===== src/rtl/ctrl_fsm_if.sv =====
// Control-unit bundle: IR/comparator inputs and every datapath enable/select
// driven by ctrl_fsm. master = the control unit, slave = datapath side.
interface ctrl_fsm_if;
    logic [31:0] instr;
    logic        mem_ready;
    logic        br_taken;
    logic        mem_req;
    logic        mem_we;
    logic        mem_addr_sel;
    logic        ir_we;
    logic        pc_we;
    logic [1:0]  pc_sel;
    logic        rf_we;
    logic [1:0]  wb_sel;
    logic [3:0]  alu_op;
    logic [1:0]  alu_a_sel;
    logic        alu_b_sel;
    logic        retire;
    logic        illegal;
    logic [2:0]  state;

    modport master (
        input  instr, mem_ready, br_taken,
        output mem_req, mem_we, mem_addr_sel, ir_we, pc_we, pc_sel, rf_we,
               wb_sel, alu_op, alu_a_sel, alu_b_sel, retire, illegal, state
    );

    modport slave (
        output instr, mem_ready, br_taken,
        input  mem_req, mem_we, mem_addr_sel, ir_we, pc_we, pc_sel, rf_we,
               wb_sel, alu_op, alu_a_sel, alu_b_sel, retire, illegal, state
    );
endinterface


===== src/rtl/ctrl_fsm.sv =====
// Multicycle RV32I control unit: FETCH/DECODE/EXEC/MEM sequencing, legality
// check with sticky HALT, and all datapath enables / mux selects.
module ctrl_fsm (
    input  logic       clk,
    input  logic       rst_n,
    ctrl_fsm_if.master bus
);
    typedef enum logic [2:0] {
        FETCH  = 3'd0,
        DECODE = 3'd1,
        EXEC   = 3'd2,
        MEM    = 3'd3,
        HALT   = 3'd4
    } state_t;

    localparam logic [6:0] OPC_OP     = 7'b0110011;
    localparam logic [6:0] OPC_OPIMM  = 7'b0010011;
    localparam logic [6:0] OPC_LOAD   = 7'b0000011;
    localparam logic [6:0] OPC_STORE  = 7'b0100011;
    localparam logic [6:0] OPC_BRANCH = 7'b1100011;
    localparam logic [6:0] OPC_JAL    = 7'b1101111;
    localparam logic [6:0] OPC_JALR   = 7'b1100111;
    localparam logic [6:0] OPC_LUI    = 7'b0110111;
    localparam logic [6:0] OPC_AUIPC  = 7'b0010111;

    localparam logic [6:0] F7_ALT     = 7'b0100000;

    localparam logic [3:0] ALU_ADD    = 4'd0;
    localparam logic [3:0] ALU_COPYA  = 4'd9;

    localparam logic [1:0] PC_PLUS4   = 2'd0;
    localparam logic [1:0] PC_ALU     = 2'd1;
    localparam logic [1:0] PC_ALU_AL  = 2'd2;
    localparam logic [1:0] WB_ALU     = 2'd0;
    localparam logic [1:0] WB_MEM     = 2'd1;
    localparam logic [1:0] WB_PC4     = 2'd2;
    localparam logic [1:0] A_RS1      = 2'd0;
    localparam logic [1:0] A_PC       = 2'd1;
    localparam logic [1:0] A_UIMM     = 2'd2;
    localparam logic       B_RS2      = 1'b0;
    localparam logic       B_IMM      = 1'b1;

    state_t      state_q, state_d;
    logic        illegal_q;
    logic        legal;
    logic [6:0]  opcode;
    logic [6:0]  funct7;
    logic [2:0]  funct3;
    logic        is_ldst;
    logic        unused_bits;

    assign opcode      = bus.instr[6:0];
    assign funct3      = bus.instr[14:12];
    assign funct7      = bus.instr[31:25];
    assign is_ldst     = (opcode == OPC_LOAD) || (opcode == OPC_STORE);
    assign unused_bits = ^{bus.instr[24:15], bus.instr[11:7]};

    always_comb begin
        legal = 1'b0;
        case (opcode)
            OPC_OP:     legal = (funct7 == 7'd0) ||
                                (funct7 == F7_ALT && (funct3 == 3'b000 || funct3 == 3'b101));
            OPC_OPIMM: begin
                case (funct3)
                    3'b001:  legal = (funct7 == 7'd0);
                    3'b101:  legal = (funct7 == 7'd0) || (funct7 == F7_ALT);
                    default: legal = 1'b1;
                endcase
            end
            OPC_LOAD:   legal = (funct3 != 3'b011) && (funct3 != 3'b110) && (funct3 != 3'b111);
            OPC_STORE:  legal = (funct3 <= 3'b010);
            OPC_BRANCH: legal = (funct3[2:1] != 2'b01);
            OPC_JALR:   legal = (funct3 == 3'b000);
            OPC_JAL, OPC_LUI, OPC_AUIPC: legal = 1'b1;
            default:    legal = 1'b0;
        endcase
    end

    always_ff @(posedge clk or negedge rst_n) begin
        if (!rst_n) begin
            state_q   <= FETCH;
            illegal_q <= 1'b0;
        end else begin
            state_q <= state_d;
            if (state_q == DECODE && !legal)
                illegal_q <= 1'b1;
        end
    end

    always_comb begin
        state_d = state_q;
        case (state_q)
            FETCH:   if (bus.mem_ready) state_d = DECODE;
            DECODE:  state_d = legal ? EXEC : HALT;
            EXEC:    state_d = is_ldst ? MEM : FETCH;
            MEM:     if (bus.mem_ready) state_d = FETCH;
            HALT:    state_d = HALT;
            default: state_d = FETCH;
        endcase
    end

    // Everything is forced low while rst_n is held, even though the
    // register already sits in FETCH, so the datapath sees a quiet bus.
    always_comb begin
        bus.mem_req      = 1'b0;
        bus.mem_we       = 1'b0;
        bus.mem_addr_sel = 1'b0;
        bus.ir_we        = 1'b0;
        bus.pc_we        = 1'b0;
        bus.pc_sel       = PC_PLUS4;
        bus.rf_we        = 1'b0;
        bus.wb_sel       = WB_ALU;
        bus.alu_op       = ALU_ADD;
        bus.alu_a_sel    = A_RS1;
        bus.alu_b_sel    = B_RS2;
        bus.retire       = 1'b0;
        bus.illegal      = rst_n & illegal_q;
        bus.state        = rst_n ? state_q : FETCH;
        if (rst_n) begin
            case (state_q)
                FETCH: begin
                    bus.mem_req = 1'b1;
                    bus.ir_we   = bus.mem_ready;
                end
                EXEC: begin
                    case (opcode)
                        OPC_OP: begin
                            bus.alu_op = {bus.instr[30], funct3};
                            bus.rf_we  = 1'b1;
                            bus.pc_we  = 1'b1;
                            bus.retire = 1'b1;
                        end
                        OPC_OPIMM: begin
                            bus.alu_op    = (funct3 == 3'b101) ? {bus.instr[30], funct3}
                                                               : {1'b0, funct3};
                            bus.alu_b_sel = B_IMM;
                            bus.rf_we     = 1'b1;
                            bus.pc_we     = 1'b1;
                            bus.retire    = 1'b1;
                        end
                        OPC_LUI: begin
                            bus.alu_op    = ALU_COPYA;
                            bus.alu_a_sel = A_UIMM;
                            bus.rf_we     = 1'b1;
                            bus.pc_we     = 1'b1;
                            bus.retire    = 1'b1;
                        end
                        OPC_AUIPC: begin
                            bus.alu_a_sel = A_PC;
                            bus.alu_b_sel = B_IMM;
                            bus.rf_we     = 1'b1;
                            bus.pc_we     = 1'b1;
                            bus.retire    = 1'b1;
                        end
                        OPC_BRANCH: begin
                            bus.alu_a_sel = A_PC;
                            bus.alu_b_sel = B_IMM;
                            bus.pc_we     = 1'b1;
                            bus.pc_sel    = bus.br_taken ? PC_ALU : PC_PLUS4;
                            bus.retire    = 1'b1;
                        end
                        OPC_JAL: begin
                            bus.alu_a_sel = A_PC;
                            bus.alu_b_sel = B_IMM;
                            bus.rf_we     = 1'b1;
                            bus.wb_sel    = WB_PC4;
                            bus.pc_we     = 1'b1;
                            bus.pc_sel    = PC_ALU;
                            bus.retire    = 1'b1;
                        end
                        OPC_JALR: begin
                            bus.alu_b_sel = B_IMM;
                            bus.rf_we     = 1'b1;
                            bus.wb_sel    = WB_PC4;
                            bus.pc_we     = 1'b1;
                            bus.pc_sel    = PC_ALU_AL;
                            bus.retire    = 1'b1;
                        end
                        OPC_LOAD, OPC_STORE: begin
                            bus.alu_b_sel = B_IMM;
                        end
                        default: ;
                    endcase
                end
                MEM: begin
                    // Address path held at rs1+imm so the registered result stays valid.
                    bus.alu_b_sel    = B_IMM;
                    bus.mem_req      = 1'b1;
                    bus.mem_addr_sel = 1'b1;
                    bus.mem_we       = (opcode == OPC_STORE);
                    if (bus.mem_ready) begin
                        bus.pc_we  = 1'b1;
                        bus.retire = 1'b1;
                        if (opcode == OPC_LOAD) begin
                            bus.rf_we  = 1'b1;
                            bus.wb_sel = WB_MEM;
                        end
                    end
                end
                default: ;
            endcase
        end
    end
endmodule


===== src/flat_wrapper.sv =====
// flat-port wrapper written by rule: the top's interface ports become plain ports
module ctrl_fsm_flat 
  (clk, rst_n, bus_instr, bus_mem_ready, bus_br_taken, bus_mem_req, bus_mem_we, bus_mem_addr_sel, bus_ir_we, bus_pc_we, bus_pc_sel, bus_rf_we, bus_wb_sel, bus_alu_op, bus_alu_a_sel, bus_alu_b_sel, bus_retire, bus_illegal, bus_state);
  ctrl_fsm_if bus_i ();
  input  logic clk;
  input  logic rst_n;
  input wire logic [$bits(bus_i.instr)-1:0] bus_instr;
  input wire logic [$bits(bus_i.mem_ready)-1:0] bus_mem_ready;
  input wire logic [$bits(bus_i.br_taken)-1:0] bus_br_taken;
  output wire logic [$bits(bus_i.mem_req)-1:0] bus_mem_req;
  output wire logic [$bits(bus_i.mem_we)-1:0] bus_mem_we;
  output wire logic [$bits(bus_i.mem_addr_sel)-1:0] bus_mem_addr_sel;
  output wire logic [$bits(bus_i.ir_we)-1:0] bus_ir_we;
  output wire logic [$bits(bus_i.pc_we)-1:0] bus_pc_we;
  output wire logic [$bits(bus_i.pc_sel)-1:0] bus_pc_sel;
  output wire logic [$bits(bus_i.rf_we)-1:0] bus_rf_we;
  output wire logic [$bits(bus_i.wb_sel)-1:0] bus_wb_sel;
  output wire logic [$bits(bus_i.alu_op)-1:0] bus_alu_op;
  output wire logic [$bits(bus_i.alu_a_sel)-1:0] bus_alu_a_sel;
  output wire logic [$bits(bus_i.alu_b_sel)-1:0] bus_alu_b_sel;
  output wire logic [$bits(bus_i.retire)-1:0] bus_retire;
  output wire logic [$bits(bus_i.illegal)-1:0] bus_illegal;
  output wire logic [$bits(bus_i.state)-1:0] bus_state;
  assign bus_i.instr = bus_instr;
  assign bus_i.mem_ready = bus_mem_ready;
  assign bus_i.br_taken = bus_br_taken;
  assign bus_mem_req = bus_i.mem_req;
  assign bus_mem_we = bus_i.mem_we;
  assign bus_mem_addr_sel = bus_i.mem_addr_sel;
  assign bus_ir_we = bus_i.ir_we;
  assign bus_pc_we = bus_i.pc_we;
  assign bus_pc_sel = bus_i.pc_sel;
  assign bus_rf_we = bus_i.rf_we;
  assign bus_wb_sel = bus_i.wb_sel;
  assign bus_alu_op = bus_i.alu_op;
  assign bus_alu_a_sel = bus_i.alu_a_sel;
  assign bus_alu_b_sel = bus_i.alu_b_sel;
  assign bus_retire = bus_i.retire;
  assign bus_illegal = bus_i.illegal;
  assign bus_state = bus_i.state;
  ctrl_fsm u_core (.clk(clk), .rst_n(rst_n), .bus(bus_i));
endmodule

===== config.mk =====
export PLATFORM = ihp-sg13g2
export DESIGN_NAME = ctrl_fsm_flat
export DESIGN_NICKNAME = d
export VERILOG_FILES = /design/src/rtl/ctrl_fsm_if.sv /design/src/rtl/ctrl_fsm.sv /design/src/flat_wrapper.sv
export SDC_FILE = /design/constraint.sdc
export NUM_CORES = 1
export LEC_CHECK = 0
export ABC_AREA = 0
export BUFFER_PORTS_ARGS = -buffer_cell sg13g2_buf_2
export CAP_MARGIN = 20
export CELL_PAD_IN_SITES_DETAIL_PLACEMENT = 1
export CELL_PAD_IN_SITES_GLOBAL_PLACEMENT = 1
export CORE_AREA = 20 20 83 86
export DETAILED_ROUTE_END_ITERATION = 7
export DIE_AREA = 0 0 103 106
export PLACE_DENSITY = 0.83
export SETUP_SLACK_MARGIN = 0.2
export SLEW_MARGIN = 20
export SYNTH_ARGS = -nofsm -noshare
export SYNTH_HDL_FRONTEND = slang
export SYNTH_SLANG_ARGS = --single-unit

===== constraint.sdc =====
create_clock -name clk -period 1.7 [get_ports clk]
set_input_delay 0.085 -clock clk [delete_from_list [all_inputs] [get_ports clk]]
set_output_delay 0.085 -clock clk [all_outputs]
set_load 0.02 [all_outputs]

==> results of run 1 <==
report_power, final:
group          total [mW]  switching (mW)  internal, mW
combinational      0.0519          0.0281        0.0237
sequential          0.120               0         0.120
clock              0.0595          0.0249        0.0344
worst paths after layout:
path,end,slack (ns),cells past startpoint
setup / recovery,bus_alu_op[3],0.41,5
hold / removal,u_core.state_q[0],0.13,2
setup reg to reg,u_core.state_q[1],0.90,4
hold reg to reg,u_core.illegal_q,0.29,2
max in group asynchronous,u_core.state_q[0],1.50,1
min in group asynchronous,u_core.illegal_q,0.17,1
cell type report:
type                       count  area share (%)
sequential                     4            13.6
clock buffer                   3            1.88
inverter                      10            3.89
multi-input combinational     81            53.3
timing repair buffer          44            27.4
state kept, by name, summed over array words and instances, names as in the netlist:
signal / cells
u_core.illegal_q: 1
u_core.state_q: 3
routing by layer:
layer	global-route usage, %	vias to the layer above	wire (microns)
Metal1	-	430	-
Metal5	0	-	0
Metal3	6.52	8	1510
Metal2	12.8	357	2110
Metal4	0	0	32
per-stage QoR:
step           instances  power, mW  area, sq um
6_report             142      0.232         1450
5_1_grt              142      0.241         1450
4_1_cts              142      0.232         1450
3_5_place_dp         139      0.173         1420
3_3_place_gp         139      0.171         1420
2_1_floorplan         98      0.143         1050
cells by family after synthesis:
| logic type | count (synthesis) | share of synthesized area [%] |
|---|---|---|
| flip-flops | 4 | 18.6 |
| AO/OA/AOI/OAI | 19 | 17.4 |
| AND/OR/NAND/NOR | 61 | 54.5 |
| XOR/XNOR | 1 | 1.38 |
| buffers and inverters | 13 | 8.10 |
worst reg2reg max path: cells and delay by family (launching register included):
kind	cells	stage delay, ns
AO/OA/AOI/OAI	1	0.10
buffers and inverters	1	0.05
flip-flops	1	0.25
AND/OR/NAND/NOR	2	0.28
cell usage after synthesis, drive strengths merged:
library cell	number	share of area, %
a21oi	5	4.3
a22oi	1	1.0
xor2	1	1.4
dfrbpq	4	19
nand4	2	2.1
buf	3	2.8
or2	3	2.6
a21o	1	1.2
or3	1	1.4
nor2b	8	6.9
nand2b	3	2.6
inv	10	5.3
a221oi	1	1.4
nand2	9	6.6
and4	1	1.4
and2	3	2.6
o21ai	11	9.5
nor3	7	6.7
nand3	6	5.2
nor2	11	7.6
nor4	4	5.2
nand3b	2	2.4
or4	1	1.4
placed cells by master, fill, tap and decap left out, types with 2 or more instances in the layout:
cell,Yosys,final
buf_2,0,45
nor2_1,11,11
o21ai_1,11,11
inv_1,9,9
nor2b_1,8,8
nand2_1,8,8
nand3_1,6,6
nor3_1,6,6
a21oi_1,5,5
dfrbpq_1,4,4
and2_1,3,3
nand2b_1,3,3
nor4_1,3,3
or2_1,3,3
nand3b_1,2,2
nand4_1,2,2
buf_1,2,2
==> flow_metrics.tcl, run 1 <==
set metrics [dict create \
    crit_arrival_ns 1.20 \
    cp-end-kind "output pin" \
    power_density_nw_per_um2 160 \
    detail-route-antenna-nets 0 \
    regArea_sq_um 196 \
    grt_pass1_wl_mm 5.48 \
    yosysUniqueCellTypes 28 \
    rsz0062_at_grt "false" \
    grtUsageTotal_pct 4.59 \
    grt_pass1_vias 821 \
    drtPass1Iterations 4 \
    synthesis.nets 134 \
    routed_wirelength_mm 3.66 \
    die_w_microns 103 \
    ir_drop_uv 639 \
    final.setup.tns_ns 0 \
    place_hpwl_mm 3.13 \
    area_delta_synth_final_pct 37.4 \
    drcViolationCount 0 \
    worst_slew_pin_slew_ns 0.321 \
    crit_start "u_core.state_q[1]" \
    place_congestion 0.573 \
    pin_count 58 \
    grt_max_degree 9 \
    fin_ws_ns 0.415 \
    die_y_microns 106 \
    final_layout_size_suffix_gt1_share_pct 35.2 \
    worstPathMaxFanout 7 \
    cp-start-kind "flop" \
    yosys_warnings 1 \
    io_buffers 42 \
    start_util_pct 27.9 \
    drv_fanout 0 \
    crit_chain "inv_1, nor4_2, nand2_2, nor3_1, buf_2" \
    hold_class "in2reg" \
    path_class "reg2out" \
    syn-cell-area_sq_um 1050 \
    max_freq_mhz 778 \
    ctsResizeCount 0 \
    layout_min_cycle_time_ns 1.29 \
    multi_input_area_sq_um 771 \
    path_buf_inv 2 \
    syn_inst 98 \
    critPathRequiredTime_ns 1.62 \
    hold_ws_ns 0.130 \
    skew_ns 0.000791 \
    ys_seq_elements 4 \
    vias 795 \
    overflow 0 \
    cp_top_family "simple AND/OR/NAND/NOR gates" \
    rows 16 \
    clockBufferDepth 2 \
    cts_hold_buf 0 \
    pre_cts_slack_ns 0.519 \
    r2r_start "u_core.state_q[0]" \
    core-area_sq_um 3770 \
    h-tree-depth 1 \
    clk_pin_slew_worst_paths_ns 0.03 \
    cts_tree "built" \
    status "complete, no violations" \
    nWellTaps 0 \
    cts_setup_buffers 0 \
    nets 180 \
    leakagePower_nw 136 \
    root_buffer "buf_2" \
    final_util_pct 38.3 \
    antenna_cells 0 \
    avgSynthCellArea_sq_um 10.7 \
    finalHoldViolCount 0 \
    clkSinkCount 4 \
    insertion_delay_ns 0.14 \
    hp-start "bus_mem_ready" \
    cpPeakStageDelay_ns 0.30 \
    wl_per_cell_microns 25.7 \
    vias_per_cell 5.60 \
    slew_viol_final 0 \
    fin_crit_sh_pct 75.6 \
    die_area_sq_um 10900 \
    filler_cell_count 318 \
    finalSetupViolations 0 \
    ys_seq_area_share_pct 18.6 \
    cp_slowest_cell "nor4_2" \
    slew_headroom_pct 87.2 \
    cts-buffers-inserted 3 \
    drt_iter0_markers 46 \
    antenna_found_initial 0 \
    drv_cap 0 \
]
No activity file was read; power rests on OpenSTA's default activity.
==> run 2: changes to the inputs <==
--- a/config.mk
+++ b/config.mk
@@ -10,10 +10,10 @@
 export CAP_MARGIN = 20
 export CELL_PAD_IN_SITES_DETAIL_PLACEMENT = 1
 export CELL_PAD_IN_SITES_GLOBAL_PLACEMENT = 1
-export CORE_AREA = 20 20 83 86
+export CORE_MARGIN = 20
+export CORE_UTILIZATION = 26
 export DETAILED_ROUTE_END_ITERATION = 7
-export DIE_AREA = 0 0 103 106
-export PLACE_DENSITY = 0.83
+export PLACE_DENSITY = 0.81
 export SETUP_SLACK_MARGIN = 0.2
 export SLEW_MARGIN = 20
 export SYNTH_ARGS = -nofsm -noshare
==> constraint.sdc (replaced) <==
create_clock -name clk -period 1.2 [get_ports clk]
set_input_delay 0.06 -clock clk [delete_from_list [all_inputs] [get_ports clk]]
set_output_delay 0.06 -clock clk [all_outputs]
set_load 0.02 [all_outputs]
==> run 2 against run 1 <==
Net effect: clock-buffer cell count stayed put; clock power is 51% higher; register-to-register slack got worse by 0.48 ns; total power grew 47%; global-route usage is 0.49 points higher; combinational power up 54%; clock skew grew 0.010 ns; design area up 14%; sequential share of layout area decreased by 1.5 points; largest cell class unchanged.
==> flow_metrics.tcl, run 2 (synthesized netlist as in run 1, its figures left out) <==
set metrics [dict create \
    h-tree-depth 1 \
    nets 192 \
    clkSinkCount 4 \
    ff2ff_path_depth 5 \
    clockBufferDepth 2 \
    fin_crit_sh_pct 86.8 \
    nWellTaps 0 \
    finalHoldViolCount 0 \
    vias_per_cell 5.71 \
    wl_per_cell_microns 26.0 \
    start_util_pct 27.5 \
    die_w_microns 104 \
    grtUsageTotal_pct 5.09 \
    pin_count 58 \
    die_y_microns 104 \
    core-area_sq_um 3830 \
    cts_hold_buf 0 \
    finalSetupViolations 0 \
    routed_wirelength_mm 4.01 \
    status "complete, no violations" \
    hold_ws_ns 0.107 \
    layout_min_cycle_time_ns 1.04 \
    drtPass1Iterations 4 \
    worst_slew_pin_slew_ns 0.206 \
    worstPathMaxFanout 5 \
    hold_class "in2reg" \
    place_hpwl_mm 3.18 \
    grt_max_degree 9 \
    antenna_found_initial 0 \
    path_class "reg2out" \
    root_buffer "buf_2" \
    overflow 0 \
    grt_pass1_vias 872 \
    slew_headroom_pct 91.8 \
    crit_arrival_ns 0.98 \
    rsz0062_at_grt "true" \
    worst-r2r-setup-slack_ns 0.42 \
    cts_tree "built" \
    top_register "u_core.state_q" \
    cp-end-kind "output pin" \
    grt_pass1_wl_mm 6.00 \
    layout_commonest_cell "buf_2" \
    most-common-layout-cells "buf_2 (46), o21ai_1 (11), nor2_1 (10)" \
    r2r_start "u_core.state_q[0]" \
    final.setup.tns_ns 0 \
    biggestRegsByFlops "u_core.state_q (3), u_core.illegal_q (1)" \
    drcViolationCount 0 \
    drv_fanout 0 \
    cp-start-kind "flop" \
    drt-metal2-wl_mm 2.43 \
    drt_iter0_markers 44 \
    ir_drop_uv 452 \
    antenna_cells 0 \
    final_layout_size_suffix_gt1_share_pct 44.2 \
    slew_viol_final 0 \
    vias 880 \
    max_freq_mhz 960 \
    cts-buffers-inserted 3 \
    place_congestion 0.554 \
    wl_metal4_microns 45 \
    drv_cap 0 \
    rows 16 \
    largest_reg_flops 3 \
    insertion_delay_ns 0.15 \
    area_delta_synth_final_pct 56.9 \
    leakagePower_nw 128 \
    die_area_sq_um 10700 \
    critPathRequiredTime_ns 1.14 \
    r2r-end "u_core.state_q[1]" \
    skew_ns 0.0108 \
    filler_cell_count 320 \
    dr_wl_metal3_mm 1.53 \
    crit_end "bus_alu_op[1]" \
    multi_input_area_sq_um 822 \
    regArea_sq_um 200 \
    detail-route-antenna-nets 0 \
    clk_pin_slew_worst_paths_ns 0.04 \
    io_buffers 42 \
    holdPathStages 2 \
    power_density_nw_per_um2 206 \
    crit_start "u_core.state_q[1]" \
]
## run 2: cell count changes in the layout (fill, tap and decap cells not counted), moves of 3 or more
cell and delta:
nor2b_2 +3, buf_8 +3, nor2b_1 -3, buf_1 +7
## run 2: worst min-delay path by stage
stage / startpoint / end / slack (ns)
2_1_floorplan: bus_mem_ready / u_core.state_q[0] / 0.15
3_3_place_gp: bus_mem_ready / u_core.state_q[0] / 0.24
3_5_place_dp: bus_mem_ready / u_core.state_q[0] / 0.26
4_1_cts: bus_mem_ready / u_core.state_q[0] / 0.10
5_1_grt: bus_mem_ready / u_core.state_q[0] / 0.10
6_report: bus_mem_ready / u_core.state_q[0] / 0.11
## run 2: final cells by class
type | count | share of cell area (%)
sequential | 4 | 12.1
clock buffer | 3 | 1.65
inverter | 10 | 3.74
timing repair buffer | 56 | 32.7
multi-input combinational | 81 | 49.8
## run 2: stage by stage
step | cells | instance area, sq um | util (%) | worst slack (ns) | power [mW]
after floorplan | 98 | 1050 | - | 0.215 | 0.203
after global placement | 140 | 1430 | 37.2 | 0.136 | 0.242
after detailed placement | 140 | 1430 | 37.2 | 0.108 | 0.246
after CTS | 151 | 1590 | 41.6 | 0.172 | 0.339
after global routing | 154 | 1650 | 43.1 | 0.0586 | 0.358
final | 154 | 1650 | 43.1 | 0.158 | 0.340
## run 2: report_power, final
part / switching, mW / internal (mW)
Clock: 0.0406 / 0.0489
Combinational: 0.0440 / 0.0357
Sequential: 0 / 0.171
Total: 0.0847 / 0.255
## run 2: per-layer routing
layer | GRT usage, % | share of wire [%]
Metal2 | 15.1 | 61
Metal3 | 6.49 | 38
Metal4 | 0 | 1.1
Metal5 | 0 | 0
## run 2: what timing repair did
action	in CTS	in global routing
pin swaps	4	5
resized for setup	15	5
setup buffers	8	3
endpoints found under the setup margin	15	15
## run 2: worst max-delay path: stages (launching register included)
cell      delay [ns]
dfrbpq_2        0.21
inv_4           0.03
nor4_2          0.11
buf_2           0.14
nand2_2         0.12
nor3_2          0.11
buf_2           0.12
==> run 3: changes to the inputs <==
--- a/config.mk
+++ b/config.mk
@@ -6,7 +6,7 @@
 export NUM_CORES = 1
 export LEC_CHECK = 0
 export ABC_AREA = 0
-export BUFFER_PORTS_ARGS = -buffer_cell sg13g2_buf_2
+export BUFFER_PORTS_ARGS = -buffer_cell sg13g2_buf_1
 export CAP_MARGIN = 20
 export CELL_PAD_IN_SITES_DETAIL_PLACEMENT = 1
 export CELL_PAD_IN_SITES_GLOBAL_PLACEMENT = 1
==> run 3 against run 2 <==
Net effect: global-route usage is essentially flat; sequential power is essentially flat; non-clock buffer count grew 5; register-to-register slack is essentially flat; clock skew grew 0.00055 ns; critical path type unchanged; highest routed layer unchanged.
==> flow_metrics.tcl, run 3 (synthesized netlist as in run 1, its figures left out) <==
set metrics [dict create \
    most-common-layout-cells "buf_1 (41), buf_2 (20), o21ai_1 (11)" \
    routed_wirelength_mm 3.98 \
    leakagePower_nw 128 \
    pwr-share-seq_pct 51.7 \
    slew_viol_final 0 \
    hold_class "in2reg" \
    cts_hold_buf 0 \
    grtUsageTotal_pct 5.14 \
    final_layout_size_suffix_gt1_share_pct 25.8 \
    top_register "u_core.state_q" \
    vias 885 \
    skew_ns 0.0113 \
    drt-metal2-wl_mm 2.40 \
    status "complete, no violations" \
    swShare_pct 24.7 \
    path_common_cell "buf_2" \
    layout_min_cycle_time_ns 1.07 \
    grt_pass1_vias 919 \
    cpPeakStageDelay_ns 0.20 \
    start_util_pct 27.5 \
    slew_headroom_pct 92.9 \
    drv_cap 0 \
    pin_count 58 \
    crit_chain "inv_4, nor4_2, buf_2, buf_8, o21ai_1, nand3_1, buf_2" \
    wl_per_cell_microns 25.0 \
    overflow 0 \
    power_frac_comb_pct 21.7 \
    drtPass1Iterations 4 \
    die_area_sq_um 10700 \
    cp-end-kind "output pin" \
    place_hpwl_mm 3.13 \
    crit_arrival_ns 1.01 \
    antenna_found_initial 0 \
    io_buffers 42 \
    root_buffer "buf_2" \
    finalSetupViolations 0 \
    place_congestion 0.553 \
    cts-buffers-inserted 3 \
    h-tree-depth 1 \
    switching_power_mw 0.0817 \
    insertion_delay_ns 0.15 \
    cp_slowest_cell "dfrbpq_2" \
    critPathRequiredTime_ns 1.14 \
    total_power_mw 0.331 \
    grt_pass1_wl_mm 6.10 \
    drv_fanout 0 \
    filler_cell_count 317 \
    worst_slew_pin_slew_ns 0.177 \
    core-area_sq_um 3830 \
    max_freq_mhz 933 \
    vias_per_cell 5.57 \
    drt_iter0_markers 106 \
    pwr-share-clk_pct 26.7 \
    rsz0062_at_grt "true" \
    multi_input_area_sq_um 822 \
    rows 16 \
    largest_reg_flops 3 \
    dr_wl_metal3_mm 1.49 \
    clkSinkCount 4 \
    path_class "reg2out" \
    nWellTaps 0 \
    fin_crit_sh_pct 89.4 \
    nets 197 \
    regArea_sq_um 200 \
    layout_commonest_cell "buf_1" \
    grt_max_degree 9 \
    antenna_cells 0 \
    clk_pin_slew_worst_paths_ns 0.04 \
    final.setup.tns_ns 0 \
    biggestRegsByFlops "u_core.state_q (3), u_core.illegal_q (1)" \
    die_w_microns 104 \
    detail-route-antenna-nets 0 \
    die_y_microns 104 \
    cts_tree "built" \
    finalHoldViolCount 0 \
    area_delta_synth_final_pct 54.3 \
    ir_drop_uv 823 \
    p_int_mw 0.249 \
    cp-start-kind "flop" \
    power_density_nw_per_um2 204 \
    clockBufferDepth 2 \
    worstPathMaxFanout 4 \
    wl_metal4_microns 87 \
    drcViolationCount 0 \
]
## run 3: cell types whose count changed in the layout (fill, tap and decap cells not counted), sizes merged
cell,change
buf,+5
## run 3: timing repair
item / in CTS / in global routing
pin swaps: 5 / 5
endpoints found under the setup margin: 15 / 15
gates resized for setup: 28 / 6
setup buffers: 10 / 3
## run 3: power by group through the flow
stage | Combinational, mW | Clock (mW) | Sequential [mW]
6_report | 0.0716 | 0.0882 | 0.171
5_1_grt | 0.0798 | 0.0943 | 0.171
4_1_cts | 0.0707 | 0.0864 | 0.171
3_5_place_dp | 0.0669 | 0 | 0.172
3_3_place_gp | 0.0635 | 0 | 0.172
2_1_floorplan | 0.0305 | 0 | 0.172
## run 3: path summary, 6_finish.rpt
path	from	to	slack, ns	cells past startpoint
max in group asynchronous	rst_n	u_core.state_q[2]	0.88	2
worst min register to register	u_core.illegal_q	u_core.illegal_q	0.29	2
min in group asynchronous	rst_n	u_core.state_q[0]	0.29	2
worst min-delay path	bus_mem_ready	u_core.state_q[0]	0.13	2
worst max register to register	u_core.state_q[0]	u_core.state_q[1]	0.41	5
worst max-delay path	u_core.state_q[1]	bus_pc_we	0.13	7
## run 3: area by class of cell
cell class / instances / area share [%]
sequential: 4 / 12.3
timing repair buffer: 61 / 31.6
inverter: 10 / 3.80
clock buffer: 3 / 1.68
multi-input combinational: 81 / 50.6
## run 3: metal layers
layer	vias up	global-route usage [%]	share of wire, %
Metal1	464	-	-
Metal2	398	15.0	60
Metal3	23	6.72	38
Metal4	0	0	2.2
Metal5	-	0	0
## run 3: through the flow
step                      instance area [sq um]  hold slack [ns]  worst slack [ns]  std cells  utilization [%]
after global placement                     1370            0.274            0.0984        143             35.8
after global routing                       1620            0.158            0.0501        159             42.4
after floorplan                            1050            0.145             0.215         98                -
final                                      1620            0.135             0.128        159             42.4
after detailed placement                   1370            0.280            0.0443        143             35.8
after CTS                                  1580            0.141             0.161        156             41.2
## run 3: critical path, delay by kind of cell (launching register included)
family	cells	cell delay (ns)
flip-flops	1	0.20
AO/OA/AOI/OAI	1	0.08
AND/OR/NAND/NOR	2	0.21
buffers and inverters	4	0.38
